**config.mk**
```make
export PLATFORM = ihp-sg13g2
export DESIGN_NAME = mem_wb_ctrl
export DESIGN_NICKNAME = d
export VERILOG_FILES = /design/src/rtl/mem_wb_ctrl.sv
export SDC_FILE = /design/constraint.sdc
export NUM_CORES = 1
export LEC_CHECK = 0
export BUFFER_PORTS_ARGS = -buffer_cell sg13g2_buf_2
export CORE_ASPECT_RATIO = 0.6
export CORE_MARGIN = 30
export CORE_UTILIZATION = 50
export CTS_CLUSTER_SIZE = 5
export DETAILED_ROUTE_END_ITERATION = 10
export PLACE_DENSITY = 0.82
export SLEW_MARGIN = 10
export SYNTH_ARGS = -nofsm -noshare
export SYNTH_HDL_FRONTEND = slang
export SYNTH_SLANG_ARGS = --single-unit
```
**constraint.sdc**
```tcl
create_clock -name clk -period 1.24 [get_ports clk]
set_input_delay 0.248 -clock clk [delete_from_list [all_inputs] [get_ports clk]]
set_output_delay 0.248 -clock clk [all_outputs]
set_load 0.03 [all_outputs]
```
**src/rtl/mem_wb_ctrl.sv**
```systemverilog
// mem_wb_ctrl: MEM-stage data-memory handshake controller and MEM/WB register.
// Non-memory instructions pass through to the MEM/WB outputs in one edge.
// Loads and stores are latched, issued on a registered request and held until
// the memory acknowledges. The pipeline is stalled while the access waits.
// A bounded wait counter aborts accesses the memory never answers.
//
// Ports:
//   clk, reset            single clock, synchronous active-high reset
//   memRead, memWrite     MEM-stage access type
//   ALUResult, writeData  address/result and store data
//   WB, writeRegister     write-back control and destination register
//   mem_ack, mem_rdata    memory completion strobe and read data
//   mem_req, mem_we       registered request and write enable
//   mem_addr, mem_wdata   latched address and store data
//   stall                 combinational freeze for PC, IF/ID, ID/EX, EX/MEM
//   WB_output, readData_output, ALUResult_output, writeRegister_output
//                         MEM/WB pipeline register
//   err                   sticky error (read+write conflict or timeout)
module mem_wb_ctrl #(
    parameter int TIMEOUT = 15
) (
    input  logic        clk,
    input  logic        reset,
    input  logic        memRead,
    input  logic        memWrite,
    input  logic [31:0] ALUResult,
    input  logic [31:0] writeData,
    input  logic [1:0]  WB,
    input  logic [4:0]  writeRegister,
    input  logic        mem_ack,
    input  logic [31:0] mem_rdata,
    output logic        mem_req,
    output logic        mem_we,
    output logic [31:0] mem_addr,
    output logic [31:0] mem_wdata,
    output logic        stall,
    output logic [1:0]  WB_output,
    output logic [31:0] readData_output,
    output logic [31:0] ALUResult_output,
    output logic [4:0]  writeRegister_output,
    output logic        err
);

    // Counter must hold TIMEOUT itself, and is never narrower than 4 bits.
    localparam int CW = ($clog2(TIMEOUT + 1) > 4) ? $clog2(TIMEOUT + 1) : 4;

    typedef enum logic {
        S_IDLE = 1'b0,
        S_WAIT = 1'b1
    } state_t;

    state_t        state, next_state;
    logic [CW-1:0] cnt;
    logic [1:0]    lat_wb;
    logic [4:0]    lat_wreg;

    logic access;
    logic timed_out;
    logic start;    // issue a new access
    logic done;     // ack received, retire latched instruction
    logic abort;    // timeout, discard latched instruction
    logic bubble;   // load a bubble into MEM/WB
    logic pass;     // pass current instruction straight to MEM/WB

    assign access    = memRead | memWrite;
    assign timed_out = (cnt >= CW'(TIMEOUT));

    always_ff @(posedge clk) begin
        if (reset) state <= S_IDLE;
        else       state <= next_state;
    end

    always_comb begin
        next_state = state;
        stall      = 1'b0;
        start      = 1'b0;
        done       = 1'b0;
        abort      = 1'b0;
        bubble     = 1'b0;
        pass       = 1'b0;
        case (state)
            S_IDLE: begin
                // mem_ack is deliberately not looked at here.
                if (access) begin
                    stall      = 1'b1;
                    start      = 1'b1;
                    bubble     = 1'b1;
                    next_state = S_WAIT;
                end else begin
                    pass = 1'b1;
                end
            end
            S_WAIT: begin
                if (mem_ack) begin
                    done       = 1'b1;
                    next_state = S_IDLE;
                end else if (timed_out) begin
                    // Release the pipeline in the abort cycle; the
                    // instruction is dropped as a bubble.
                    abort      = 1'b1;
                    bubble     = 1'b1;
                    next_state = S_IDLE;
                end else begin
                    stall  = 1'b1;
                    bubble = 1'b1;
                end
            end
            default: next_state = S_IDLE;
        endcase
        if (reset) stall = 1'b0;
    end

    // Wait counter: counts only while remaining in WAIT, saturating.
    always_ff @(posedge clk) begin
        if (reset) begin
            cnt <= '0;
        end else if (state == S_WAIT && next_state == S_WAIT) begin
            if (cnt != '1) cnt <= cnt + 1'b1;
        end else begin
            cnt <= '0;
        end
    end

    // Access latches and request. mem_addr doubles as the latched ALUResult.
    always_ff @(posedge clk) begin
        if (reset) begin
            mem_req   <= 1'b0;
            mem_we    <= 1'b0;
            mem_addr  <= '0;
            mem_wdata <= '0;
            lat_wb    <= '0;
            lat_wreg  <= '0;
            err       <= 1'b0;
        end else begin
            if (start) begin
                mem_req   <= 1'b1;
                // Read wins when both are requested.
                mem_we    <= memWrite & ~memRead;
                mem_addr  <= ALUResult;
                mem_wdata <= writeData;
                lat_wb    <= WB;
                lat_wreg  <= writeRegister;
                if (memRead && memWrite) err <= 1'b1;
            end
            if (done || abort) mem_req <= 1'b0;
            if (abort)         err     <= 1'b1;
        end
    end

    // MEM/WB pipeline register.
    always_ff @(posedge clk) begin
        if (reset || bubble) begin
            WB_output            <= '0;
            readData_output      <= '0;
            ALUResult_output     <= '0;
            writeRegister_output <= '0;
        end else if (done) begin
            WB_output            <= lat_wb;
            readData_output      <= mem_we ? 32'd0 : mem_rdata;
            ALUResult_output     <= mem_addr;
            writeRegister_output <= lat_wreg;
        end else if (pass) begin
            WB_output            <= WB;
            readData_output      <= '0;
            ALUResult_output     <= ALUResult;
            writeRegister_output <= writeRegister;
        end
    end

endmodule

```
==> flow_metrics.tcl, run 1 <==
set metrics [dict create \
    status "complete, but fails checks" \
    violations "max-fanout violations, negative setup slack" \
    r2r-end "state$_DFF_P_" \
    dieArea_sq_um 44700 \
    cts_hold_buf 0 \
    dp_hpwl_mm 24.2 \
    grt_pass1_wl_mm 43.8 \
    p_total_w 0.0138 \
    detail_route.wl_per_cell_um 28.1 \
    max_cap_viol_count 0 \
    drt_iter0_markers 315 \
    power_density_nw_per_um2 835 \
    slowest_stage "dfrbpq_2" \
    timing.final.crit_share_pct 106 \
    chipWidth_um 254 \
    post_dp_cell_area_sq_um 14700 \
    ys_ff_latch 150 \
    maxSlewHeadroom_pct 91.4 \
    tightest_slew_ns 0.217 \
    r2r_start "state$_DFF_P_" \
    cts_tree "done" \
    grt_overflow 0 \
    grt_pass1_vias 5670 \
    synthesis.area_sq_um 11300 \
    ys_types 25 \
    worstSetupEndpointType "output port" \
    h-tree-depth 5 \
    antenna_found_initial 0 \
    wl_metal3_mm 13.0 \
    hold_path.startpoint "mem_rdata[0]" \
    rows 30 \
    port_buffers 246 \
    critical-path-max-stage-delay_ns 0.20 \
    postLayoutCoreUtil_pct 75.7 \
    antenna_left 0 \
    clock-sinks 150 \
    drt-pass1-iter-count 4 \
    metal2_length_mm 17.2 \
    reg2reg_depth 12 \
    ir_drop_v 0.0114 \
    final.min_clock_period_ns 1.32 \
    min_to "readData_output[0]$_SDFFE_PP0P_" \
    final_cell_mix "267 x buf_2, 150 x tiehi, 148 x dfrbpq_1" \
    cp.buffers_inverters 2 \
    root_buffer "buf_8" \
    synth_cells 590 \
    drive_gt1_share_pct 32.5 \
    grt.total_usage_pct 8.78 \
    required_ns 0.99 \
    p_leak_nw 470 \
    highest_layer "Metal4" \
    routed_via_density 4.97 \
    fin_nets 1200 \
    die_y_um 176 \
    hold_path_class "in2reg" \
    rsz0062_at_grt "true" \
    synth.avg_cell_area_sq_um 19.1 \
    gp_congestion 0.594 \
    fp.coreArea_sq_um 21900 \
    wl_mm 30.9 \
    finalClockSkew_ns 0.00802 \
    drv_fanout 1 \
    max_freq_mhz 757 \
    ys_warn_count 1 \
    drv_slew 0 \
    rrSetupSlack_ns 0 \
    antennaDiodeCount 0 \
    crit_family "flip-flops" \
    worstPathCellList "nor2b_2, nand2_2, o21ai_1, buf_2, buf_8" \
    crit_path_max_fanout 3 \
    cts_buffers 49 \
    synth-seq-area-share_pct 65.3 \
    worst_slack_ns -0.0803 \
    cts.clk_slew.worst_paths_ns 0.03 \
    top_level_ports 247 \
    final_common_cell "buf_2" \
    worstHoldPathCells 2 \
    cp.arrival_ns 1.07 \
    hold_violations 0 \
    setup_violations 1 \
    start_kind "register" \
    num_vias 5471 \
    drc_errors 0 \
    clk_latency_ns 0.37 \
    start_util_pct 51.4 \
    worstSetupPathType "reg2out" \
    syn_to_final_growth_pct 47.1 \
    metal4_wirelength_um 746 \
    grt_max_degree 17 \
    tapCellCount 0 \
    finish.instance_area_sq_um 16600 \
    clock_path_buffers 3 \
]
==> final cells by class <==
cell class	instances	area (sq um)
Inverter	73	397
Clock inverter	10	54.4
Sequential cell	150	7350
Fill cell	911	5330
Tie cell	150	1090
Timing Repair Buffer	345	3260
Clock buffer	49	1500
Multi-Input combinational cell	323	2900
==> synth_stat cells <==
library cell | instances | area share [%]
or2_1 | 1 | 0.081
nand2_2 | 1 | 0.097
a21o_1 | 1 | 0.11
tiehi | 1 | 0.064
a21oi_1 | 31 | 2.5
dfrbpq_1 | 150 | 65
nor2_1 | 7 | 0.45
a22oi_1 | 1 | 0.096
buf_8 | 14 | 2.9
a21oi_2 | 10 | 1.3
o21ai_1 | 74 | 6.0
xor2_1 | 2 | 0.26
buf_4 | 4 | 0.52
buf_1 | 10 | 0.64
buf_16 | 1 | 0.40
xnor2_1 | 1 | 0.13
and4_1 | 1 | 0.13
buf_2 | 14 | 1.1
nand3_1 | 72 | 5.8
and2_1 | 35 | 2.8
a221oi_1 | 1 | 0.13
nand2_1 | 81 | 5.2
inv_1 | 73 | 3.5
nor3_2 | 1 | 0.15
nor2b_1 | 3 | 0.24
==> flip-flops by register name (all words and copies together), names as in the netlist, 2 cells and up <==
name and flops:
mem_wdata 32, WB_output 2, readData_output 32, mem_addr 32, lat_wb 2, ALUResult_output 32
lat_wreg 5, cnt 4, writeRegister_output 5
==> power by group <==
group          switching [W]  internal, W
Combinational       0.000782     0.000472
Clock                0.00170      0.00384
Sequential          0.000102      0.00692
==> routing by layer <==
metal	vias to the layer above	GRT usage [%]
Metal1	2884	-
Metal2	2443	22.3
Metal3	144	13.7
Metal4	0	0.0291
Metal5	-	0
==> through the flow <==
stage	worst slack (ns)	hold slack, ns	cells	setup TNS, ns
global route	-0.167	0.00706	1100	-0.307
global placement	0.117	0.286	1017	0
finish	-0.0803	0.0340	1100	-0.0803
floorplan	0.146	0.269	739	0
CTS	-0.0682	0.0119	1098	-0.110
detailed placement	0.0277	0.289	1018	0
==> worst reg2reg max path, stage by stage, from the launching register on <==
cell and delay [ns]:
dfrbpq_2 0.20, nor2b_2 0.13, nand2_2 0.06, o21ai_1 0.12, buf_1 0.09, buf_1 0.07
buf_1 0.07, buf_2 0.07, buf_2 0.07, buf_2 0.07, buf_2 0.06, buf_2 0.06
buf_1 0.05
==> timing repair <==
item | 4_1_cts | 5_1_grt
setup buffers | 21 | 5
pin swaps | 4 | 3
endpoints found under the setup margin | 1 | 58
hold endpoints to repair | 0 | 0
resized for setup | 11 | 30
==> cell families (layout without fill, tap and decap cells) <==
group / Yosys count / after routing / share of synthesized area (%)
other cells: 1 / 150 / 0.0645
simple gates: 202 / 202 / 15.0
buf+inv: 116 / 477 / 9.16
xor+xnor: 3 / 3 / 0.387
flops: 150 / 150 / 65.3
compound gates: 118 / 118 / 10.1
==> worst max path at each step <==
stage / startpoint / slack [ns] / cells past startpoint / end
global placement: reset / 0.12 / 6 / stall
global route: state$_DFF_P_ / -0.17 / 5 / stall
finish: state$_DFF_P_ / -0.08 / 5 / stall
detailed placement: mem_ack / 0.03 / 8 / ALUResult_output[10]$_SDFFE_PP0P_
CTS: state$_DFF_P_ / -0.07 / 4 / stall
floorplan: reset / 0.15 / 6 / stall
Power figures use the tool's default switching activity.
==> run 2: changes to the inputs <==
Settings changed: ABC_AREA from default to 1.
==> flow_metrics.tcl, run 2 <==
set metrics [dict create \
    synth-main-ff-cell "dfrbpq_1" \
    start_kind "register" \
    drc_errors 0 \
    ys_types 20 \
    grt_overflow 0 \
    hold_path_class "in2reg" \
    routed_via_density 4.80 \
    maxSlewHeadroom_pct 92.9 \
    max_freq_mhz 796 \
    detail_route.wl_per_cell_um 26.7 \
    wl_mm 30.4 \
    synth.most_common_cell "nand2_1" \
    top_level_ports 247 \
    drive_gt1_share_pct 31.3 \
    synth_top_area_share_pct 66.2 \
    multi_input_area_sq_um 3240 \
    synth_cells 620 \
    clock_path_buffers 3 \
    p_leak_nw 452 \
    seq_area_sq_um 7350 \
    clock-sinks 150 \
    tightest_slew_ns 0.179 \
    worstSetupEndpointType "output port" \
    violations "max-fanout violations, negative setup slack" \
    die_y_um 175 \
    drt_iter0_markers 289 \
    cts.clk_slew.worst_paths_ns 0.03 \
    status "complete, but fails checks" \
    antenna_found_initial 0 \
    num_vias 5452 \
    r2r-end "cnt[2]$_SDFFE_PP0N_" \
    fp.coreArea_sq_um 21800 \
    start_util_pct 51.0 \
    grt.total_usage_pct 8.95 \
    finish.instance_area_sq_um 16600 \
    drv_fanout 1 \
    clk_latency_ns 0.37 \
    drt-pass1-iter-count 4 \
    port_buffers 246 \
    num-fill-cells 915 \
    rows 30 \
    min_to "readData_output[29]$_SDFFE_PP0P_" \
    chipWidth_um 252 \
    timing.final.crit_share_pct 101 \
    rsz0062_at_grt "true" \
    cts_buffers 49 \
    synthesis.area_sq_um 11100 \
    yosysTopAreaCell "dfrbpq_1" \
    cp.arrival_ns 1.01 \
    postLayoutCoreUtil_pct 76.4 \
    ys_warn_count 1 \
    post_dp_cell_area_sq_um 14700 \
    setup_violations 1 \
    reg2reg_depth 13 \
    grt_max_degree 17 \
    dp_hpwl_mm 23.3 \
    root_buffer "buf_8" \
    drv_slew 0 \
    gp_congestion 0.596 \
    max_cap_viol_count 0 \
    final_cell_mix "257 x buf_2, 216 x nand2_1, 150 x tiehi" \
    crit_path_max_fanout 3 \
    ir_drop_v 0.0128 \
    cts_tree "done" \
    hold_violations 0 \
    synth_area_leaders "dfrbpq_1 66%, nand2_1 14%, a21oi_1 3.6%, nor2b_1 3.3%, nor4_1 3.1%" \
    ys_ff_latch 150 \
    holdWs_ns 0.0358 \
    required_ns 0.99 \
    antenna_left 0 \
    finalClockSkew_ns 0.00689 \
    synth.avg_cell_area_sq_um 17.9 \
    power_density_nw_per_um2 831 \
    r2r_start "state$_DFF_P_" \
    rrSetupSlack_ns 0.02 \
    worstSetupPathType "reg2out" \
    yosys-top-cells-count "219 x nand2_1, 150 x dfrbpq_1, 44 x a21oi_1" \
    synth-seq-area-share_pct 66.2 \
    hold_path.startpoint "mem_rdata[29]" \
    final.min_clock_period_ns 1.26 \
    tapCellCount 0 \
    pre_cts_slack_ns 0.103 \
    fin_nets 1236 \
    grt_pass1_vias 5758 \
    grt_pass1_wl_mm 44.3 \
    antennaDiodeCount 0 \
    syn_to_final_growth_pct 50.0 \
    worst_slack_ns -0.0165 \
    worstHoldPathCells 3 \
    h-tree-depth 5 \
    dieArea_sq_um 44200 \
    final_common_cell "buf_2" \
]
==> run 2: worst max-delay path by stage <==
| stage | startpoint | to | slack (ns) | depth (start not counted) |
|---|---|---|---|---|
| 2_1_floorplan | memWrite | stall | 0.16 | 6 |
| 3_3_place_gp | memWrite | mem_addr[4]$_SDFFE_PP0P_ | 0.12 | 9 |
| 3_5_place_dp | memWrite | lat_wb[1]$_SDFFE_PP0P_ | 0.10 | 9 |
| 4_1_cts | state$_DFF_P_ | stall | -0.002 | 7 |
| 5_1_grt | state$_DFF_P_ | stall | -0.07 | 7 |
| 6_report | cnt[0]$_SDFFE_PP0N_ | stall | -0.02 | 6 |
==> run 2: cell families after synthesis <==
| kind of cell | after synthesis | synth area share [%] |
|---|---|---|
| other cells | 1 | 0.0654 |
| flops | 150 | 66.2 |
| buf+inv | 77 | 5.05 |
| compound gates | 45 | 3.73 |
| simple gates | 347 | 24.9 |
==> run 2: what timing repair did <==
action	4_1_cts	5_1_grt
resized for setup	13	21
setup buffers	32	8
pin swaps	3	4
hold buffers	0	0
endpoints found under the setup margin	1	40
==> run 2: critical path, stage by stage (launching register included) <==
cell	delay (ns)
dfrbpq_2	0.20
nand2_2	0.07
nor2b_2	0.08
nand2_2	0.06
nand2_2	0.04
nand2b_1	0.09
buf_8	0.11
==> run 2: per-layer routing <==
metal   vias up  GRT usage (%)  wire (um)
Metal4        0          0.312        900
Metal3      128           13.9      12800
Metal2     2378           22.6      16600
Metal5        -              0          0
Metal1     2946              -          -
==> run 2: metrics by stage <==
stage / std cells / total power [W] / setup TNS, ns
final: 1136 / 0.0138 / -0.0165
after CTS: 1134 / 0.0138 / -0.00172
after global routing: 1136 / 0.0142 / -0.133
after floorplan: 769 / 0.00771 / 0
after detailed placement: 1043 / 0.00825 / 0
after global placement: 1043 / 0.00823 / 0
==> run 2: where the power goes <==
| group | switching (W) | internal, W |
|---|---|---|
| Sequential | 0.0000965 | 0.00693 |
| Clock | 0.00170 | 0.00384 |
| Combinational | 0.000774 | 0.000484 |
| Total | 0.00257 | 0.0113 |
==> run 2: cell type report <==
cell class                      instances  share of cell area [%]
Timing Repair Buffer                  348                    19.2
Clock buffer                           49                    9.04
Inverter                               37                    1.26
Tie cell                              150                    6.54
Multi-Input combinational cell        392                    19.5
Sequential cell                       150                    44.2
Clock inverter                         10                   0.327
==> run 3: changes to the inputs <==
Settings changed: CORE_MARGIN 30 to default, PLACE_DENSITY 0.82 to 0.92, SETUP_SLACK_MARGIN from default to 0.1.
==> flow_metrics.tcl, run 3 (synthesized netlist as in run 2, its figures left out) <==
set metrics [dict create \
    drt_iter0_markers 296 \
    rows 30 \
    grt_pass1_wl_mm 42.2 \
    dp_hpwl_mm 21.7 \
    worst_slack_ns -0.0159 \
    worstSetupPathType "reg2reg" \
    power_density_nw_per_um2 835 \
    metal4_wirelength_um 668 \
    final_common_cell "buf_2" \
    routed_via_density 4.87 \
    dpl.cell_count 1044 \
    setup_violations 3 \
    worstHoldPathCells 3 \
    dieArea_sq_um 34200 \
    detail_route.wl_per_cell_um 25.6 \
    chipWidth_um 227 \
    h-tree-depth 5 \
    cts_tree "done" \
    r2r_start "state$_DFF_P_" \
    metal2_length_mm 15.8 \
    root_buffer "buf_8" \
    worstPathCellList "inv_4, nor2_2, inv_2, nor2_2, nand2_2, buf_1, buf_1, buf_1, buf_1, buf_1, buf_1, buf_1, buf_1, buf_2, nor2_2" \
    port_buffers 246 \
    crit_family "buffers and inverters" \
    rsz0062_at_grt "true" \
    final.min_clock_period_ns 1.26 \
    grt_overflow 0 \
    tapCellCount 0 \
    grt_pass1_vias 5657 \
    start_kind "register" \
    min_to "readData_output[21]$_SDFFE_PP0P_" \
    hold_violations 0 \
    tightest_slew_ns 0.188 \
    grt.total_usage_pct 11.0 \
    timing.final.crit_share_pct 101 \
    die_y_um 150 \
    r2r-end "cnt[0]$_SDFFE_PP0N_" \
    maxSlewHeadroom_pct 92.5 \
    final_cells 1124 \
    p_leak_nw 461 \
    multi_input_area_sq_um 3240 \
    crit_path_max_fanout 3 \
    wl_mm 28.8 \
    top_level_ports 247 \
    max_freq_mhz 796 \
    wl_metal3_mm 12.4 \
    ir_drop_v 0.0164 \
    violations "max-fanout violations, negative setup slack" \
    fin_nets 1224 \
    finalClockSkew_ns 0.0127 \
    reg2reg_depth 15 \
    crit_path_frequent_cell "buf_1" \
    status "complete, but fails checks" \
    syn_to_final_growth_pct 48.9 \
    seq_area_sq_um 7350 \
    gp_congestion 0.585 \
    cp.buffers_inverters 11 \
    cts.clk_slew.worst_paths_ns 0.02 \
    cts_buffers 49 \
    hold_path.startpoint "mem_rdata[21]" \
    clock-sinks 150 \
    clock_path_buffers 3 \
    drive_gt1_share_pct 31.1 \
    final_cell_mix "261 x buf_2, 216 x nand2_1, 150 x tiehi" \
    clk_latency_ns 0.37 \
    max_cap_viol_count 0 \
    start_util_pct 51.0 \
    antenna_found_initial 0 \
    fp.coreArea_sq_um 21800 \
    hold_path_class "in2reg" \
    drt-pass1-iter-count 4 \
    rrSetupSlack_ns -0.02 \
    cp.arrival_ns 1.49 \
    critical-path-max-stage-delay_ns 0.19 \
    antenna_left 0 \
    grt_max_degree 17 \
    drc_errors 0 \
    num_vias 5477 \
    required_ns 1.47 \
    num-fill-cells 906 \
    antennaDiodeCount 0 \
    slowest_stage "dfrbpq_2" \
    worstSetupEndpointType "register" \
    drv_fanout 1 \
    drv_slew 0 \
    setup_tns_ns -0.0211 \
]
## run 3: metal layers
metal	up-vias	part of all wire [%]	track usage (%)
Metal5	-	0.066	0
Metal4	2	2.3	0
Metal3	121	43	17.0
Metal2	2440	55	28.5
Metal1	2914	-	-
## run 3: what timing repair did
action / CTS / global route
hold buffers: 0 / 1
setup endpoints to repair: 3 / 31
gates cloned: 0 / 0
hold endpoints to repair: 0 / 1
pin swaps: 3 / 2
resized for setup: 16 / 9
setup buffers: 16 / 4
## run 3: cell type report
class / count / area share [%]
clock buffer: 49 / 9.11
tie: 150 / 6.59
sequential: 150 / 44.5
multi-input combinational: 392 / 19.6
timing repair buffer: 336 / 18.6
inverter: 37 / 1.26
clock inverter: 10 / 0.330
## run 3: metrics by stage
stage	power, W	setup WS, ns	hold slack [ns]	util (%)	cell area, sq um
finish	0.0138	-0.0159	0.0358	75.9	16500
detailed placement	0.00825	-0.0236	0.277	67.5	14700
global placement	0.00820	0.115	0.258	67.5	14700
floorplan	0.00771	0.163	0.245	-	12200
global route	0.0142	-0.0796	0.00218	75.9	16500
CTS	0.0138	0.00264	0.0121	75.4	16400
## run 3: how the worst max path moves through the flow
stage | start | end | slack (ns) | cells after the start
after global placement | mem_ack | stall | 0.12 | 7
after floorplan | memWrite | stall | 0.16 | 6
after detailed placement | memWrite | mem_addr[12]$_SDFFE_PP0P_ | -0.02 | 8
after CTS | state$_DFF_P_ | stall | 0.003 | 7
after global routing | state$_DFF_P_ | cnt[0]$_SDFFE_PP0N_ | -0.08 | 15
final | state$_DFF_P_ | cnt[0]$_SDFFE_PP0N_ | -0.02 | 15
## run 3: report_power, final
| part | switching [W] | internal, W |
|---|---|---|
| registers | 0.000108 | 0.00693 |
| logic | 0.000769 | 0.000463 |
| clock network | 0.00168 | 0.00384 |
## run 3: worst reg2reg max path, delay by kind of cell, from the launching register on
kind | cells | stage delay, ns
buf+inv | 11 | 0.66
simple gates | 4 | 0.26
flops | 1 | 0.19
